$ cat config.mk
export PLATFORM = asap7
export DESIGN_NAME = adc_spi_seq
export DESIGN_NICKNAME = d
export VERILOG_FILES = /design/src/rtl/adc_spi_pkg.sv /design/src/rtl/adc_sclk_gen.sv /design/src/rtl/adc_spi_seq.sv
export SDC_FILE = /design/constraint.sdc
export NUM_CORES = 1
export LEC_CHECK = 0
export BUFFER_PORTS_ARGS = -buffer_cell BUFx2_ASAP7_75t_R
export CAP_MARGIN = 25
export CORE_ASPECT_RATIO = 1.2
export CORE_UTILIZATION = 59
export CORNER = WC
export DETAILED_ROUTE_END_ITERATION = 12
export PLACE_DENSITY = 0.79
export SYNTH_ARGS = -nofsm -noshare
export SYNTH_HDL_FRONTEND = slang
export SYNTH_SLANG_ARGS = --single-unit
$ cat constraint.sdc
# times in ps, capacitances in fF
create_clock -name clk -period 610 [get_ports clk]
set_input_delay 61 -clock clk [delete_from_list [all_inputs] [get_ports clk]]
set_output_delay 61 -clock clk [all_outputs]
set_load 5 [all_outputs]
$ cat src/rtl/adc_spi_pkg.sv
// Shared types and defaults for the ADC SPI sweep sequencer.
package adc_spi_pkg;

  typedef enum logic [1:0] {
    IDLE  = 2'd0,
    SHIFT = 2'd1,
    GAP   = 2'd2,
    DONE  = 2'd3
  } state_e;

  localparam int unsigned DEF_CLK_DIV   = 25;
  localparam int unsigned DEF_RES       = 12;
  localparam int unsigned DEF_NULL_BITS = 3;
  localparam int unsigned DEF_NUM_CH    = 4;
  localparam int unsigned DEF_CS_GAP    = 1;

  // Upper bound on channels; next_ch returns MAX_CH when no channel qualifies.
  localparam int unsigned MAX_CH = 8;

  // Lowest set bit of mask at index >= first, or MAX_CH if none.
  function automatic logic [3:0] next_ch(input logic [MAX_CH-1:0] mask,
                                         input logic [3:0]        first);
    next_ch = 4'(MAX_CH);
    for (int i = int'(MAX_CH) - 1; i >= 0; i--) begin
      if (mask[i] && (4'(i) >= first)) next_ch = 4'(i);
    end
  endfunction

endpackage

$ cat src/rtl/adc_sclk_gen.sv
// SCLK divider: toggles sclk every CLK_DIV clk cycles while enabled and flags
// the cycle in which each rising/falling transition is being registered.
module adc_sclk_gen
  import adc_spi_pkg::*;
#(
  parameter int unsigned CLK_DIV = DEF_CLK_DIV
) (
  input  logic clk,
  input  logic reset,
  input  logic enable_i,
  input  logic clear_i,
  output logic sclk_o,
  output logic rise_c,
  output logic fall_c
);

  localparam int unsigned DIV_W = (CLK_DIV > 1) ? $clog2(CLK_DIV) : 1;

  logic [DIV_W-1:0] cnt_q, cnt_d;
  logic             sclk_q, sclk_d;
  logic             wrap_c;

  assign wrap_c = enable_i && (cnt_q == DIV_W'(CLK_DIV - 1));
  assign rise_c = wrap_c && !sclk_q;
  assign fall_c = wrap_c && sclk_q;
  assign sclk_o = sclk_q;

  always_comb begin
    cnt_d  = cnt_q;
    sclk_d = sclk_q;
    if (clear_i) begin
      cnt_d  = '0;
      sclk_d = 1'b0;
    end else if (enable_i) begin
      if (wrap_c) begin
        cnt_d  = '0;
        sclk_d = ~sclk_q;
      end else begin
        cnt_d = cnt_q + 1'b1;
      end
    end
  end

  always_ff @(posedge clk or negedge reset) begin
    if (!reset) begin
      cnt_q  <= '0;
      sclk_q <= 1'b0;
    end else begin
      cnt_q  <= cnt_d;
      sclk_q <= sclk_d;
    end
  end

endmodule

$ cat src/rtl/adc_spi_seq.sv
// ADC SPI sweep sequencer: converts each enabled channel in turn over a shared SCLK/MISO bus.
// Define ADC_SPI_SEQ_MISO_INV_EN to store every kept MISO sample inverted.
module adc_spi_seq
  import adc_spi_pkg::*;
#(
  parameter  int unsigned CLK_DIV   = DEF_CLK_DIV,
  parameter  int unsigned RES       = DEF_RES,
  parameter  int unsigned NULL_BITS = DEF_NULL_BITS,
  parameter  int unsigned NUM_CH    = DEF_NUM_CH,
  parameter  int unsigned CS_GAP    = DEF_CS_GAP,
  localparam int unsigned CH_W      = (NUM_CH > 1) ? $clog2(NUM_CH) : 1
) (
  input  logic              clk,
  input  logic              reset,
  input  logic              start_n,
  input  logic              cont,
  input  logic [NUM_CH-1:0] ch_mask,
  input  logic              miso,
  output logic              sclk,
  output logic [NUM_CH-1:0] cs_n,
  output logic [RES-1:0]    data,
  output logic [CH_W-1:0]   data_ch,
  output logic              data_valid,
  output logic              busy,
  output logic              done
);

  localparam int unsigned TOT_BITS = NULL_BITS + RES;
  localparam int unsigned BC_W     = 5;
  localparam int unsigned GAP_LEN  = 2 * CS_GAP * CLK_DIV;
  localparam int unsigned GAP_W    = $clog2(GAP_LEN);

  state_e            state_q, state_d;
  logic [NUM_CH-1:0] mask_q, mask_d;
  logic [CH_W-1:0]   ch_q, ch_d;
  logic [BC_W-1:0]   bit_cnt_q, bit_cnt_d;
  logic [GAP_W-1:0]  gap_cnt_q, gap_cnt_d;
  logic [RES-1:0]    sh_q, sh_d;
  logic [NUM_CH-1:0] cs_n_q, cs_n_d;
  logic [RES-1:0]    data_q, data_d;
  logic [CH_W-1:0]   data_ch_q, data_ch_d;
  logic              data_valid_q, data_valid_d;
  logic              busy_q, busy_d;
  logic              done_q, done_d;
  logic              restart_q, restart_d;

  logic              smp;
  logic              rise_c, fall_c;
  logic [3:0]        first_ch, nxt_ch;

`ifdef ADC_SPI_SEQ_MISO_INV_EN
  assign smp = ~miso;
`else
  assign smp = miso;
`endif

  adc_sclk_gen #(
    .CLK_DIV (CLK_DIV)
  ) u_sclk_gen (
    .clk      (clk),
    .reset    (reset),
    .enable_i (state_q == SHIFT),
    .clear_i  (state_q != SHIFT),
    .sclk_o   (sclk),
    .rise_c   (rise_c),
    .fall_c   (fall_c)
  );

  assign first_ch = next_ch(MAX_CH'(ch_mask), 4'd0);
  assign nxt_ch   = next_ch(MAX_CH'(mask_q), 4'(ch_q) + 4'd1);

  // Next-state and datapath; cs_n changes on the same edge that enters/leaves SHIFT.
  always_comb begin
    state_d      = state_q;
    mask_d       = mask_q;
    ch_d         = ch_q;
    bit_cnt_d    = '0;
    gap_cnt_d    = '0;
    sh_d         = sh_q;
    cs_n_d       = cs_n_q;
    data_d       = data_q;
    data_ch_d    = data_ch_q;
    data_valid_d = 1'b0;
    busy_d       = busy_q;
    done_d       = 1'b0;
    restart_d    = 1'b0;

    unique case (state_q)
      IDLE: begin
        if (!start_n || restart_q) begin
          mask_d = ch_mask;
          busy_d = 1'b1;
          if (first_ch < 4'(MAX_CH)) begin
            ch_d    = CH_W'(first_ch);
            cs_n_d  = ~(NUM_CH'(1) << first_ch);
            state_d = SHIFT;
          end else begin
            state_d = DONE;
          end
        end
      end
      SHIFT: begin
        bit_cnt_d = bit_cnt_q;
        if (rise_c) begin
          bit_cnt_d = bit_cnt_q + 1'b1;
          if (bit_cnt_q >= BC_W'(NULL_BITS)) sh_d = RES'({sh_q, smp});
        end
        if (fall_c && (bit_cnt_q == BC_W'(TOT_BITS))) begin
          cs_n_d       = '1;
          data_d       = sh_q;
          data_ch_d    = ch_q;
          data_valid_d = 1'b1;
          state_d      = GAP;
        end
      end
      GAP: begin
        gap_cnt_d = gap_cnt_q + 1'b1;
        if (gap_cnt_q == GAP_W'(GAP_LEN - 1)) begin
          if (nxt_ch < 4'(MAX_CH)) begin
            ch_d    = CH_W'(nxt_ch);
            cs_n_d  = ~(NUM_CH'(1) << nxt_ch);
            state_d = SHIFT;
          end else begin
            state_d = DONE;
          end
        end
      end
      DONE: begin
        done_d  = 1'b1;
        state_d = IDLE;
        if (cont) restart_d = 1'b1;
        else      busy_d    = 1'b0;
      end
      default: state_d = IDLE;
    endcase
  end

  always_ff @(posedge clk or negedge reset) begin
    if (!reset) begin
      state_q      <= IDLE;
      mask_q       <= '0;
      ch_q         <= '0;
      bit_cnt_q    <= '0;
      gap_cnt_q    <= '0;
      sh_q         <= '0;
      cs_n_q       <= '1;
      data_q       <= '0;
      data_ch_q    <= '0;
      data_valid_q <= 1'b0;
      busy_q       <= 1'b0;
      done_q       <= 1'b0;
      restart_q    <= 1'b0;
    end else begin
      state_q      <= state_d;
      mask_q       <= mask_d;
      ch_q         <= ch_d;
      bit_cnt_q    <= bit_cnt_d;
      gap_cnt_q    <= gap_cnt_d;
      sh_q         <= sh_d;
      cs_n_q       <= cs_n_d;
      data_q       <= data_d;
      data_ch_q    <= data_ch_d;
      data_valid_q <= data_valid_d;
      busy_q       <= busy_d;
      done_q       <= done_d;
      restart_q    <= restart_d;
    end
  end

  assign cs_n       = cs_n_q;
  assign data       = data_q;
  assign data_ch    = data_ch_q;
  assign data_valid = data_valid_q;
  assign busy       = busy_q;
  assign done       = done_q;

endmodule

$ cat asap7_excerpts/config.mk
# Some lines of asap7/config.mk
# The design's config.mk overrides what is set with ?=.
export DONT_USE_CELLS          = *x1p*_ASAP7* *xp*_ASAP7*
export DONT_USE_CELLS          += SDF* ICG*
export MIN_ROUTING_LAYER       ?= M2
export MIN_CLK_ROUTING_LAYER   ?= M4
export MAX_ROUTING_LAYER       ?= M7
$ cat asap7_excerpts/tech.lef
# Some lines of asap7/lef/asap7_tech_1x_201209.lef
LAYER M1
  TYPE ROUTING ;
  DIRECTION VERTICAL ;
  PITCH 0.036 ;
  WIDTH 0.018 ;
END M1
LAYER M2
  TYPE ROUTING ;
  DIRECTION HORIZONTAL ;
  WIDTH 0.018 ;
  PITCH 0.045 0.036 ;
END M2
LAYER M3
  TYPE ROUTING ;
  DIRECTION VERTICAL ;
  PITCH 0.036 ;
  WIDTH 0.018 ;
END M3
LAYER M4
  TYPE ROUTING ;
  DIRECTION HORIZONTAL ;
  PITCH 0.048 ;
  WIDTH 0.024 ;
END M4
LAYER M5
  TYPE ROUTING ;
  DIRECTION VERTICAL ;
  PITCH 0.048 ;
  WIDTH 0.024 ;
END M5
LAYER M6
  TYPE ROUTING ;
  DIRECTION HORIZONTAL ;
  PITCH 0.064 ;
  WIDTH 0.032 ;
END M6
LAYER M7
  TYPE ROUTING ;
  DIRECTION VERTICAL ;
  PITCH 0.064 ;
  WIDTH 0.032 ;
  TYPE ROUTING ;
  DIRECTION VERTICAL ;
END M7
# Some lines of asap7/lef/asap7sc7p5t_28_R_1x_220121a.lef
SITE asap7sc7p5t
  CLASS CORE ;
  SIZE 0.054 BY 0.270 ;
END asap7sc7p5t
$ cat asap7_excerpts/setRC.tcl
# Some lines of asap7/setRC.tcl
# Resistance in kohm and capacitance in fF, per um of wire. Final timing uses extracted values instead.
set_layer_rc -layer M2 -resistance 4.62311E-02 -capacitance 1.84542E-01
set_layer_rc -layer M3 -resistance 3.63251E-02 -capacitance 1.53955E-01
set_layer_rc -layer M4 -resistance 2.03083E-02 -capacitance 1.89434E-01
set_layer_rc -layer M5 -resistance 1.93005E-02 -capacitance 1.71593E-01
set_layer_rc -layer M6 -resistance 1.18619E-02 -capacitance 1.76146E-01
set_layer_rc -layer M7 -resistance 1.25311E-02 -capacitance 1.47030E-01
set_wire_rc -signal -resistance 3.23151E-02 -capacitance 1.73323E-01
set_wire_rc -clock -resistance 5.13971E-02 -capacitance 1.44549E-01
$ cat asap7_excerpts/cells.lib
/* Parts of the Liberty data used for synthesis and timing (excerpt, values as in the source). It
   holds, for a selection of cell families, the type with the most total area after synthesis (run
   1). Some cells of the worst setup path after synthesis (run 1) are included. Some of that path's
   arcs have their delay table, with only the index points near the path's slews and loads. Where
   several tables fit an arc's edges, the slowest sets its delay; tables that set no delay on this
   path are left out. Further tables are examples, with their first few index points only. All files
   have the units and conditions of the first. Everything else is left out. */
/* asap7/lib/NLDM/asap7sc7p5t_AO_RVT_SS_nldm_211120.lib.gz */
library (asap7sc7p5t_AO_RVT_SS_nldm_211120) {
  delay_model : table_lookup;
  capacitive_load_unit (1,ff);
  leakage_power_unit : "1pW";
  time_unit : "1ps";
  voltage_unit : "1V";
  nom_temperature : 100;
  nom_voltage : 0.63;
  operating_conditions (PVT_0P63V_100C) {
    process : 1;
    temperature : 100;
    voltage : 0.63;
  }
  cell (AOI21x1_ASAP7_75t_R) {
    area : 0.11664;
    leakage_power () {
      value : 1808.77;
    }
    pin (Y) {
      direction : output;
      function : "(!A1 * !B) + (!A2 * !B)";
    }
    pin (A1) {
      direction : input;
      capacitance : 1.02945;
      rise_capacitance : 1.02081;
      fall_capacitance : 1.02945;
    }
    pin (A2) {
      direction : input;
      capacitance : 0.885352;
      rise_capacitance : 0.885352;
      fall_capacitance : 0.883103;
    }
    pin (B) {
      direction : input;
      capacitance : 1.06635;
      rise_capacitance : 1.06635;
      fall_capacitance : 1.06424;
    }
  }
}
/* asap7/lib/NLDM/asap7sc7p5t_INVBUF_RVT_SS_nldm_220122.lib.gz */
library (asap7sc7p5t_INVBUF_RVT_SS_nldm_211120) {
  lu_table_template (delay_template_7x7_x1) {
    variable_1 : input_net_transition;
    variable_2 : total_output_net_capacitance;
  }
  cell (BUFx6f_ASAP7_75t_R) {
    area : 0.1458;
    pin (Y) {
      direction : output;
      function : "A";
      timing () {
        related_pin : "A";
        timing_sense : positive_unate;
        timing_type : combinational;
        cell_fall (delay_template_7x7_x1) {
          index_1 ("10, 20, 40, 80");
          index_2 ("2.88, 5.76, 11.52");
          values ( \
            "25.3251, 28.6431, 34.2268", \
            "28.8082, 32.1925, 37.8381", \
            "35.6888, 39.0962, 44.7122", \
            "45.8207, 49.4843, 55.4354" \
          );
        }
      }
    }
    pin (A) {
      direction : input;
      capacitance : 1.11924;
      rise_capacitance : 1.11924;
      fall_capacitance : 1.11802;
    }
  }
}
/* asap7/lib/NLDM/asap7sc7p5t_OA_RVT_SS_nldm_211120.lib.gz */
library (asap7sc7p5t_OA_RVT_SS_nldm_211120) {
  lu_table_template (delay_template_7x7_x1) {
    variable_1 : input_net_transition;
    variable_2 : total_output_net_capacitance;
  }
  cell (OA21x2_ASAP7_75t_R) {
    area : 0.10206;
    leakage_power () {
      value : 2495.68;
    }
    pin (Y) {
      direction : output;
      function : "(A1 * B) + (A2 * B)";
      timing () {
        related_pin : "B";
        timing_sense : positive_unate;
        timing_type : combinational;
        when : "(A1 * !A2)";
        cell_rise (delay_template_7x7_x1) {
          index_1 ("20, 40");
          index_2 ("1.44, 2.88, 5.76");
          values ( \
            "35.238, 41.0318, 51.1656", \
            "40.1875, 45.9779, 56.11" \
          );
        }
      }
    }
    pin (A1) {
      direction : input;
      capacitance : 0.513005;
      rise_capacitance : 0.508331;
      fall_capacitance : 0.513005;
    }
    pin (A2) {
      direction : input;
      capacitance : 0.542924;
      rise_capacitance : 0.542924;
      fall_capacitance : 0.542145;
    }
    pin (B) {
      direction : input;
      capacitance : 0.531608;
      rise_capacitance : 0.531608;
      fall_capacitance : 0.525547;
    }
  }
}
/* asap7/lib/NLDM/asap7sc7p5t_SEQ_RVT_SS_nldm_220123.lib */
library (asap7sc7p5t_SEQ_RVT_SS_nldm_220123) {
  lu_table_template (delay_template_7x7) {
    variable_1 : input_net_transition;
    variable_2 : total_output_net_capacitance;
  }
  power_lut_template (passive_power_template_7x1) {
    variable_1 : input_transition_time;
  }
  cell (DFFASRHQNx1_ASAP7_75t_R) {
    area : 0.37908;
    leakage_power () {
      value : 4004.39;
    }
    pin (QN) {
      direction : output;
      function : "IQN";
      timing () {
        related_pin : "CLK";
        timing_sense : non_unate;
        timing_type : rising_edge;
        cell_fall (delay_template_7x7) {
          index_1 ("5, 10, 20");
          index_2 ("2.88, 5.76, 11.52");
          values ( \
            "103.894, 124.444, 157.11", \
            "105.75, 126.286, 158.988", \
            "109.433, 129.978, 162.66" \
          );
        }
      }
    }
    pin (CLK) {
      direction : input;
      capacitance : 0.433982;
      rise_capacitance : 0.433982;
      fall_capacitance : 0.433396;
      internal_power () {
        when : "(!D * !RESETN * !SETN * !QN)";
        rise_power (passive_power_template_7x1) {
          index_1 ("5, 10, 20");
          values ( \
            "0.212268, 0.210696, 0.208206" \
          );
        }
      }
    }
    pin (D) {
      direction : input;
      capacitance : 0.527811;
      rise_capacitance : 0.527811;
      fall_capacitance : 0.521693;
    }
    pin (RESETN) {
      direction : input;
      capacitance : 0.704025;
      rise_capacitance : 0.704025;
      fall_capacitance : 0.701066;
    }
    pin (SETN) {
      direction : input;
      capacitance : 1.02641;
      rise_capacitance : 1.02641;
      fall_capacitance : 1.0259;
    }
    ff (IQN,IQNN) {
      clear : "!SETN";
      clocked_on : "CLK";
      next_state : "!D";
      preset : "!RESETN";
    }
  }
}
/* asap7/lib/NLDM/asap7sc7p5t_SIMPLE_RVT_SS_nldm_211120.lib.gz */
library (asap7sc7p5t_SIMPLE_RVT_SS_nldm_211120) {
  lu_table_template (delay_template_7x7_x1) {
    variable_1 : input_net_transition;
    variable_2 : total_output_net_capacitance;
  }
  power_lut_template (power_template_7x7_x1) {
    variable_1 : input_transition_time;
    variable_2 : total_output_net_capacitance;
  }
  cell (AND2x2_ASAP7_75t_R) {
    area : 0.08748;
    leakage_power () {
      value : 2258.46;
    }
    pin (Y) {
      direction : output;
      function : "(A * B)";
    }
    pin (A) {
      direction : input;
      capacitance : 0.447496;
      rise_capacitance : 0.447496;
      fall_capacitance : 0.437154;
    }
    pin (B) {
      direction : input;
      capacitance : 0.490388;
      rise_capacitance : 0.489888;
      fall_capacitance : 0.490388;
    }
  }
  cell (NAND2x1_ASAP7_75t_R) {
    area : 0.08748;
    leakage_power () {
      value : 1019.9;
    }
    pin (Y) {
      direction : output;
      function : "(!A) + (!B)";
      timing () {
        related_pin : "B";
        timing_sense : negative_unate;
        timing_type : combinational;
        cell_rise (delay_template_7x7_x1) {
          index_1 ("5, 10, 20, 40");
          index_2 ("0.72, 1.44");
          values ( \
            "12.3744, 17.2705", \
            "13.9611, 18.9133", \
            "17.548, 22.3197", \
            "23.1055, 29.3877" \
          );
        }
      }
      internal_power () {
        related_pin : "B";
        rise_power (power_template_7x7_x1) {
          index_1 ("5, 10");
          index_2 ("0.72, 1.44");
          values ( \
            "0.154834, 0.159677", \
            "0.148475, 0.154539" \
          );
        }
      }
    }
    pin (A) {
      direction : input;
      capacitance : 0.924899;
      rise_capacitance : 0.924899;
      fall_capacitance : 0.89242;
    }
    pin (B) {
      direction : input;
      capacitance : 0.924444;
      rise_capacitance : 0.924352;
      fall_capacitance : 0.924444;
    }
  }
  cell (OR2x2_ASAP7_75t_R) {
    area : 0.08748;
    pin (Y) {
      direction : output;
      function : "(A) + (B)";
      timing () {
        related_pin : "A";
        timing_sense : positive_unate;
        timing_type : combinational;
        cell_fall (delay_template_7x7_x1) {
          index_1 ("40, 80");
          index_2 ("1.44, 2.88");
          values ( \
            "44.2834, 49.4875", \
            "52.104, 57.5934" \
          );
        }
      }
    }
    pin (A) {
      direction : input;
      capacitance : 0.473034;
      rise_capacitance : 0.464643;
      fall_capacitance : 0.473034;
    }
    pin (B) {
      direction : input;
      capacitance : 0.486821;
      rise_capacitance : 0.486821;
      fall_capacitance : 0.485815;
    }
  }
  cell (OR4x1_ASAP7_75t_R) {
    area : 0.10206;
    pin (Y) {
      direction : output;
      function : "(A) + (B) + (C) + (D)";
      timing () {
        related_pin : "B";
        timing_sense : positive_unate;
        timing_type : combinational;
        cell_fall (delay_template_7x7_x1) {
          index_1 ("20, 40");
          index_2 ("0.72, 1.44");
          values ( \
            "56.2461, 62.5703", \
            "60.2463, 66.5584" \
          );
        }
      }
    }
    pin (A) {
      direction : input;
      capacitance : 0.553988;
      rise_capacitance : 0.553988;
      fall_capacitance : 0.55117;
    }
    pin (B) {
      direction : input;
      capacitance : 0.50988;
      rise_capacitance : 0.503481;
      fall_capacitance : 0.50988;
    }
    pin (C) {
      direction : input;
      capacitance : 0.505853;
      rise_capacitance : 0.497947;
      fall_capacitance : 0.505853;
    }
    pin (D) {
      direction : input;
      capacitance : 0.524946;
      rise_capacitance : 0.515291;
      fall_capacitance : 0.524946;
    }
  }
  cell (OR5x2_ASAP7_75t_R) {
    area : 0.13122;
    pin (Y) {
      direction : output;
      function : "(A) + (B) + (C) + (D) + (E)";
      timing () {
        related_pin : "E";
        timing_sense : positive_unate;
        timing_type : combinational;
        cell_fall (delay_template_7x7_x1) {
          index_1 ("5, 10, 20, 40");
          index_2 ("2.88, 5.76, 11.52");
          values ( \
            "94.7351, 107.345, 127.12", \
            "95.9939, 108.587, 128.456", \
            "97.9336, 110.562, 130.399", \
            "101.055, 113.648, 133.509" \
          );
        }
      }
    }
    pin (A) {
      direction : input;
      capacitance : 0.482378;
      rise_capacitance : 0.482378;
      fall_capacitance : 0.475361;
    }
    pin (B) {
      direction : input;
      capacitance : 0.432073;
      rise_capacitance : 0.428502;
      fall_capacitance : 0.432073;
    }
    pin (C) {
      direction : input;
      capacitance : 0.430421;
      rise_capacitance : 0.424835;
      fall_capacitance : 0.430421;
    }
    pin (D) {
      direction : input;
      capacitance : 0.432765;
      rise_capacitance : 0.425255;
      fall_capacitance : 0.432765;
    }
    pin (E) {
      direction : input;
      capacitance : 0.470521;
      rise_capacitance : 0.460639;
      fall_capacitance : 0.470521;
    }
  }
}
## Cells and area after synthesis (run 1), for the excerpt's cell types

Cells by type:

| library cell | count | area of all instances (um^2) |
|---|---|---|
| DFFASRHQNx1 | 58 | 21.987 |
| NAND2x1 | 28 | 2.449 |
| OA21x2 | 22 | 2.245 |
| AND2x2 | 23 | 2.012 |
| AOI21x1 | 13 | 1.516 |
| OR4x1 | 5 | 0.510 |
| BUFx6f | 3 | 0.437 |
| OR2x2 | 3 | 0.262 |
| OR5x2 | 2 | 0.262 |
| other types (23) | 125 | 10.643 |
| total | 282 | 42.326 |

## Cell delays on the worst setup path before layout (run 1)

Ideal clock, no wire load.

- Path type: flip-flop to flip-flop
- Launch clock arrival: 0.0 ps

Arcs:

| library cell | arc | edge in and out | input transition (ps) | load (fF) | cell delay (ps) |
|---|---|---|---|---|---|
| DFFASRHQNx1 | CLK -> QN | rise -> fall | 0.0 | 4.03 | 110.3 |
| OR2x2 | A -> Y | fall -> fall | 70.9 | 0.98 | 48.6 |
| OR5x2 | E -> Y | fall -> fall | 17.0 | 3.42 | 99.7 |
| OA211x2 | A1 -> Y | fall -> fall | 44.4 | 1.45 | 57.9 |
| OR4x1 | B -> Y | fall -> fall | 24.6 | 1.12 | 60.7 |
| BUFx6f | A -> Y | fall -> fall | 26.7 | 5.12 | 33.7 |
| NAND2x1 | B -> Y | fall -> rise | 16.2 | 0.53 | 14.9 |
| OA21x2 | B -> Y | rise -> rise | 26.7 | 0.53 | 33.2 |

- Arrival: 459.0 ps
- Data required time: 576.0 ps
- Path slack: 117.0 ps

==> flow_summary.yaml, run 1 <==
die:
  ios: 31
  std_cell_rows: 34
  core_um2: 70.4
  initial_core_util_pct: 60.1
  fp.dieW_um: 9.73
  die-area_um2: 110
  die_h_um: 11.3
global_routing:
  grt_pass1_vias: 2561
  grt_util_all_layers_pct: 7.99
  grt_overflow: 0
  grt_pass1_wl_mm: 1.13
  grt_max_degree: 43
cts:
  clkSinkCount: 58
  clockBufferDepth: 2
  cts.clk_slew.worst_paths_ps: 48
  cts_root_buffer: "BUFx2"
  h-tree-depth: 3
  cts_buffers: 9
  cts_tree: "built"
  cts_resized: 0
  clock_latency_ps: 93
timing:
  worst_pin_slew_ps: 194
  fin_setup_tns_ps: 0
  fin_hold_ws_ps: 11.8
  slew_violations: 0
  period_needed_ps: 527
  setup_viol: 0
  fin_crit_sh_pct: 86.4
  hold_viol_final: 0
  final.setup_skew_ps: 9.02
  rsz0062_at_grt: "no"
  relSlewSlack_pct: 39.3
  fmax_ghz: 1.90
synth:
  avgSynthCellArea_um2: 0.150
  synth_seq_area_share_pct: 51.9
  yosys_register_bits: 58
  async_flop_share_pct: 100
  yosys_warnings: 1
  syn_area_um2: 42.3
  yosys.area.top_type: "DFFASRHQNx1"
  post_synth_num_cell_types: 32
  synth_area_leaders: "DFFASRHQNx1 (52%), NAND2x1 (5.8%), OA21x2 (5.3%), AND2x2 (4.8%), AOI21x1 (3.6%)"
  syn_inst: 282
  yosys.area.top_type_share_pct: 51.9
  ys.flop_type: "DFFASRHQNx1"
route:
  wl_per_cell_um: 1.47
  wirelength_um: 659
  route.detailed.drc: 0
  dr.pass1.iters: 3
  wl_m2_um: 237
  viasPerCell: 5.97
  ant_nets: 0
  vias: 2680
  drtIter0Drc: 44
  wl_m4_um: 49
  wl_m3_um: 348
setup_path:
  cp_data_required_time_ps: 674
  r2r_start: "u_sclk_gen.cnt_q[3]"
  cp.arrival_ps: 591
  r2r_slack_ps: 83
  timing.rr.end: "cs_n[2]"
  worst_setup_path_end_kind: "register"
  criticalPathCategory: "reg2reg"
  path_max_fanout: 6
  r2r_cells: 6
  worst_setup_path_start_kind: "register"
pwr:
  p_int_mw: 0.0888
  power.share.sequential_pct: 41.5
  irDropWorstVdd_v: 0.000822
  clockPowerShare_pct: 53.3
  report.power.total_mw: 0.126
  p_leak_nw: 580
  switching_power_mw: 0.0362
  combPwrFrac_pct: 5.2
  p_per_area_nw_per_um2: 2510
  p_sw_share_pct: 28.8
job:
  cap_violations: 0
outcome:
  outcome: "completed"
place:
  placed_cells: 427
  hpwl_um: 490
  place_congestion: 0.544
  port_buffers: 30
cells_and_area:
  drive_above_1_share_pct: 31.5
  area_growth_syn_to_layout_pct: 18.3
  final_util_pct: 71.1
  num_antenna_cells: 0
  final_nets: 385
  instances_no_fill: 449
min_path:
  hold_class: "in2async"
synth_stat cells (2+ instances only):
cell	n
AND2x2	23
AND3x1	15
AND5x1	2
AO21x1	15
AOI21x1	13
AOI22x1	2
BUFx2	8
BUFx6f	3
DFFASRHQNx1	58
INVx1	34
NAND2x1	28
NOR2x1	11
OA211x2	3
OA21x2	22
OAI21x1	7
OR2x2	3
OR2x4	3
OR3x1	9
OR4x1	5
OR5x2	2
XOR2x2	5
layout by cell type, fill, tap and decap left out, types with 11 or more instances in the layout:
cell type / n
NAND2x1: 28
TIEHIx1: 58
OA21x2: 22
AOI21x1: 13
DFFASRHQNx1: 58
AND3x1: 15
AND2x2: 23
AO21x1: 15
NOR2x1: 11
BUFx2: 48
INVx1: 34
registers in the layout, summed over array words and instances (netlist names):
name / count
ch_q: 2
done: 1
bit_cnt_q: 5
sh_q: 12
mask_q: 3
state_q: 2
u_sclk_gen.sclk_o: 1
gap_cnt_q: 6
u_sclk_gen.cnt_q: 5
busy: 1
data_ch: 2
data_valid: 1
restart_q: 1
cs_n: 4
data: 12
layout make-up:
class,count,area [um^2]
multi-input cells,174,17.4
fillers,387,20.3
repair buffers,40,2.95
well taps,68,1.98
flip-flops and latches,58,22.0
inverters,35,1.55
clock buffers,14,1.55
clock inverters,2,0.160
tie cells,58,2.54
power groups by stage:
stage	Clock (mW)	Sequential, mW	Combinational [mW]
3_3_place_gp	0	0.0539	0.00591
4_1_cts	0.0675	0.0521	0.00636
5_1_grt	0.0705	0.0520	0.00710
2_1_floorplan	0	0.0539	0.00306
6_report	0.0669	0.0521	0.00653
3_5_place_dp	0	0.0539	0.00594
layer usage:
metal  vias up  global-route usage, %  share of wire (%)
M1        1054                      -                  -
M2        1463                   16.7                 36
M3         136                   17.0                 53
M4          27                   1.93                7.4
M5           0                   3.41                3.8
M6           0                      0                  0
M7           -                      0                  0
through the flow:
stage	area, um^2	worst slack [ps]
after global routing	50.1	68.1
after detailed placement	47.9	92.8
final	50.1	83.0
after global placement	47.9	99.1
after CTS	50.0	84.4
after floorplan	44.8	117
worst max path at each step:
stage / startpoint / endpoint
final: u_sclk_gen.cnt_q[3] / cs_n[2]
after global routing: u_sclk_gen.cnt_q[3] / cs_n[3]
after CTS: u_sclk_gen.cnt_q[3] / cs_n[2]
after detailed placement: u_sclk_gen.cnt_q[3] / cs_n[2]
after global placement: u_sclk_gen.cnt_q[3] / cs_n[2]
after floorplan: u_sclk_gen.cnt_q[3] / cs_n[2]
worst max-delay path: stages (launching register included):
cell and delay [ps]:
DFFASRHQNx1 132, OR2x2 51, OR5x2 102, OA211x2 60, OR4x1 90, NAND2x1 28
OA21x2 35
timing repair:
action                                 CTS  global route
endpoints found under the hold margin   41             1
hold buffers                             5             1
setup buffers                            0             0
kinds of logic (layout without fill, tap and decap cells):
| family | count (synthesis) | in the layout | share of synthesized area, % |
|---|---|---|---|
| XOR/XNOR | 6 | 6 | 2.27 |
| AO/OA/AOI/OAI | 65 | 65 | 16.6 |
| flip-flops | 58 | 58 | 51.9 |
| other | 1 | 58 | 0.103 |
| buffers and inverters | 49 | 91 | 6.96 |
| AND/OR/NAND/NOR | 103 | 103 | 22.1 |
Power figures use the tool's default switching activity.
==> inputs of run 2 (changes only) <==
--- a/config.mk
+++ b/config.mk
@@ -5,13 +5,14 @@
 export SDC_FILE = /design/constraint.sdc
 export NUM_CORES = 1
 export LEC_CHECK = 0
+export ABC_AREA = 1
 export BUFFER_PORTS_ARGS = -buffer_cell BUFx2_ASAP7_75t_R
 export CAP_MARGIN = 25
 export CORE_ASPECT_RATIO = 1.2
-export CORE_UTILIZATION = 59
+export CORE_UTILIZATION = 60
 export CORNER = WC
 export DETAILED_ROUTE_END_ITERATION = 12
-export PLACE_DENSITY = 0.79
+export PLACE_DENSITY = 0.82
 export SYNTH_ARGS = -nofsm -noshare
 export SYNTH_HDL_FRONTEND = slang
 export SYNTH_SLANG_ARGS = --single-unit
==> flow_summary.yaml, run 2 <==
outcome:
  outcome: "completed"
timing:
  slew_violations: 0
  fmax_ghz: 1.93
  final.setup_skew_ps: 8.78
  hold_viol_final: 0
  rsz0062_at_grt: "no"
  fin_ws_ps: 92.7
  setup_viol: 0
  period_needed_ps: 517
  fin_crit_sh_pct: 84.8
  fin_setup_tns_ps: 0
  worst_pin_slew_ps: 189
  relSlewSlack_pct: 40.9
cts:
  cts_root_buffer: "BUFx2"
  clock_latency_ps: 92
  cts.clk_slew.worst_paths_ps: 48
  cts_resized: 0
  clockBufferDepth: 2
  ctsHoldBuffers: 3
  cts_setup_buffers: 0
  cts_tree: "built"
  clkSinkCount: 58
  h-tree-depth: 3
  cts_buffers: 9
cells_and_area:
  regArea_um2: 22.0
  instances_no_fill: 493
  area_growth_syn_to_layout_pct: 17.5
  multi_input_comb_area_um2: 19.8
  layout_common_cells: "DFFASRHQNx1 (58), TIEHIx1 (58), INVx1 (54), NOR2x1 (44), BUFx2 (44)"
  num_antenna_cells: 0
  final_nets: 427
  n_fill_cell: 412
  stdcell_area_um2: 53.4
  drive_above_1_share_pct: 24.3
place:
  place_area_um2: 51.5
  placed_cells: 474
  hpwl_um: 538
  place_congestion: 0.546
  dp_slack_ps: 101
  port_buffers: 30
route:
  wl_m4_um: 51
  ant_nets: 0
  wl_m2_um: 241
  wl_per_cell_um: 1.41
  vias: 2862
  dr.pass1.iters: 4
  viasPerCell: 5.81
  wirelength_um: 693
  drtIter0Drc: 36
  route.detailed.drc: 0
  wl_m3_um: 381
synth:
  yosys_warnings: 1
  synthTopCellsByCount: "DFFASRHQNx1 (58), INVx1 (54), NOR2x1 (44)"
  syn_area_um2: 45.5
  yosys_register_bits: 58
  synth_area_leaders: "DFFASRHQNx1 (48%), NOR2x1 (8.5%), AO21x1 (5.6%), INVx1 (5.2%), NAND2x1 (4.0%)"
  async_flop_share_pct: 100
  yosysMostFrequentCell: "DFFASRHQNx1"
  yosys.area.top_type_share_pct: 48.4
  syn_inst: 322
  ys.flop_type: "DFFASRHQNx1"
  post_synth_num_cell_types: 33
  avgSynthCellArea_um2: 0.141
  synth_seq_area_share_pct: 48.4
  yosys.area.top_type: "DFFASRHQNx1"
setup_path:
  slowest_delay_ps: 145
  crit_top_cell: "NOR2x2"
  worstPathCellList: "NOR2x2 -> NAND2x2 -> NOR2x2 -> NAND2x2 -> NOR2x2 -> NAND2x1 -> OA21x2"
  cp_data_required_time_ps: 672
  r2r_cells: 7
  worst_setup_path_end_kind: "register"
  timing.rr.end: "sh_q[10]"
  criticalPathCategory: "reg2reg"
  cp.arrival_ps: 580
  cp_slowest_cell: "DFFASRHQNx1"
  path_max_fanout: 17
  worst_setup_path_start_kind: "register"
  r2r_start: "state_q[0]"
  r2r_slack_ps: 93
die:
  core_um2: 74.5
  fp.dieW_um: 9.95
  std_cell_rows: 35
  initial_core_util_pct: 61.0
  die_h_um: 11.5
  ios: 31
  die-area_um2: 115
global_routing:
  grt_overflow: 0
  grt_max_degree: 41
  grt_use_m2_pct: 16.7
  grt_util_all_layers_pct: 8.09
  m4_usage_pct: 2.74
  use_m3_pct: 17.4
  grt_pass1_vias: 2773
  grt_pass1_wl_mm: 1.21
  top_usage_layer: "M3"
pwr:
  clockPowerShare_pct: 54.2
  report.power.total_mw: 0.122
  p_per_area_nw_per_um2: 2290
  irDropWorstVdd_v: 0.000815
  p_sw_share_pct: 30.0
  combPwrFrac_pct: 5.1
  p_leak_nw: 580
  switching_power_mw: 0.0367
  power.share.sequential_pct: 40.7
  p_int_mw: 0.0852
min_path:
  hold_class: "in2async"
job:
  cap_violations: 0
==> run 2: cell types whose count changed in the layout (fill, tap and decap cells not counted), sizes merged, moves of 5 or more <==
| cell | before | now |
|---|---|---|
| NAND3 | 0 | 5 |
| AND2 | 23 | 11 |
| NOR2 | 11 | 50 |
| OA21 | 22 | 15 |
| AO21 | 15 | 30 |
| OR4 | 5 | 0 |
| OR2 | 6 | 1 |
| OAI21 | 7 | 15 |
| OR3 | 9 | 4 |
| INV | 37 | 61 |
==> run 2: through the flow <==
step                hold slack (ps)  util, %
finish                         9.61     71.7
global route                   5.05     71.7
CTS                            12.0     71.7
detailed placement             88.1     69.1
global placement               86.4     69.1
floorplan                      18.2        -
==> run 2: final cells by class <==
cell class | instances | share of cell area [%]
Sequential cell | 58 | 41.2
Multi-Input combinational cell | 196 | 37.1
Inverter | 59 | 5.08
Timing Repair Buffer | 36 | 4.97
Tie cell | 58 | 4.75
Tap cell | 70 | 3.82
Clock buffer | 14 | 2.84
Clock inverter | 2 | 0.328
==> run 2: logic make-up (layout without fill, tap and decap cells) <==
| logic type | after synthesis | after routing | synth area share (%) |
|---|---|---|---|
| other | 1 | 58 | 0.0962 |
| and+or+nand+nor | 118 | 118 | 25.7 |
| xor gates and xnor gates | 1 | 1 | 0.353 |
| DFF | 58 | 58 | 48.4 |
| AOI/OAI and AO/OA | 77 | 77 | 17.5 |
| buffers and inverters | 67 | 111 | 7.99 |
==> run 2: worst max-delay path by stage <==
stage / from / to / cells after the start
floorplan: state_q[0] / cs_n[0] / 8
detailed placement: state_q[0] / sh_q[10] / 7
global placement: state_q[0] / sh_q[10] / 7
global route: state_q[0] / sh_q[10] / 7
CTS: state_q[0] / sh_q[10] / 7
finish: state_q[0] / sh_q[10] / 7
==> run 2: per-layer routing <==
metal | vias up | share of wire, %
M1 | 1144 | -
M2 | 1588 | 35
M3 | 107 | 55
M4 | 23 | 7.4
M5 | 0 | 2.7
M6 | 0 | 0
M7 | - | 0
==> run 2: critical path: cells and delay by family (launching register included) <==
family	cells	cell delay [ps]
AOI/OAI and AO/OA	1	35
DFF	1	145
and+or+nand+nor	6	304
==> run 2: power groups by stage <==
stage | registers, mW | clock network [mW] | logic, mW
after floorplan | 0.0515 | 0 | 0.00297
after global placement | 0.0515 | 0 | 0.00593
after detailed placement | 0.0515 | 0 | 0.00595
after CTS | 0.0498 | 0.0670 | 0.00622
after global routing | 0.0497 | 0.0705 | 0.00678
final | 0.0498 | 0.0664 | 0.00628
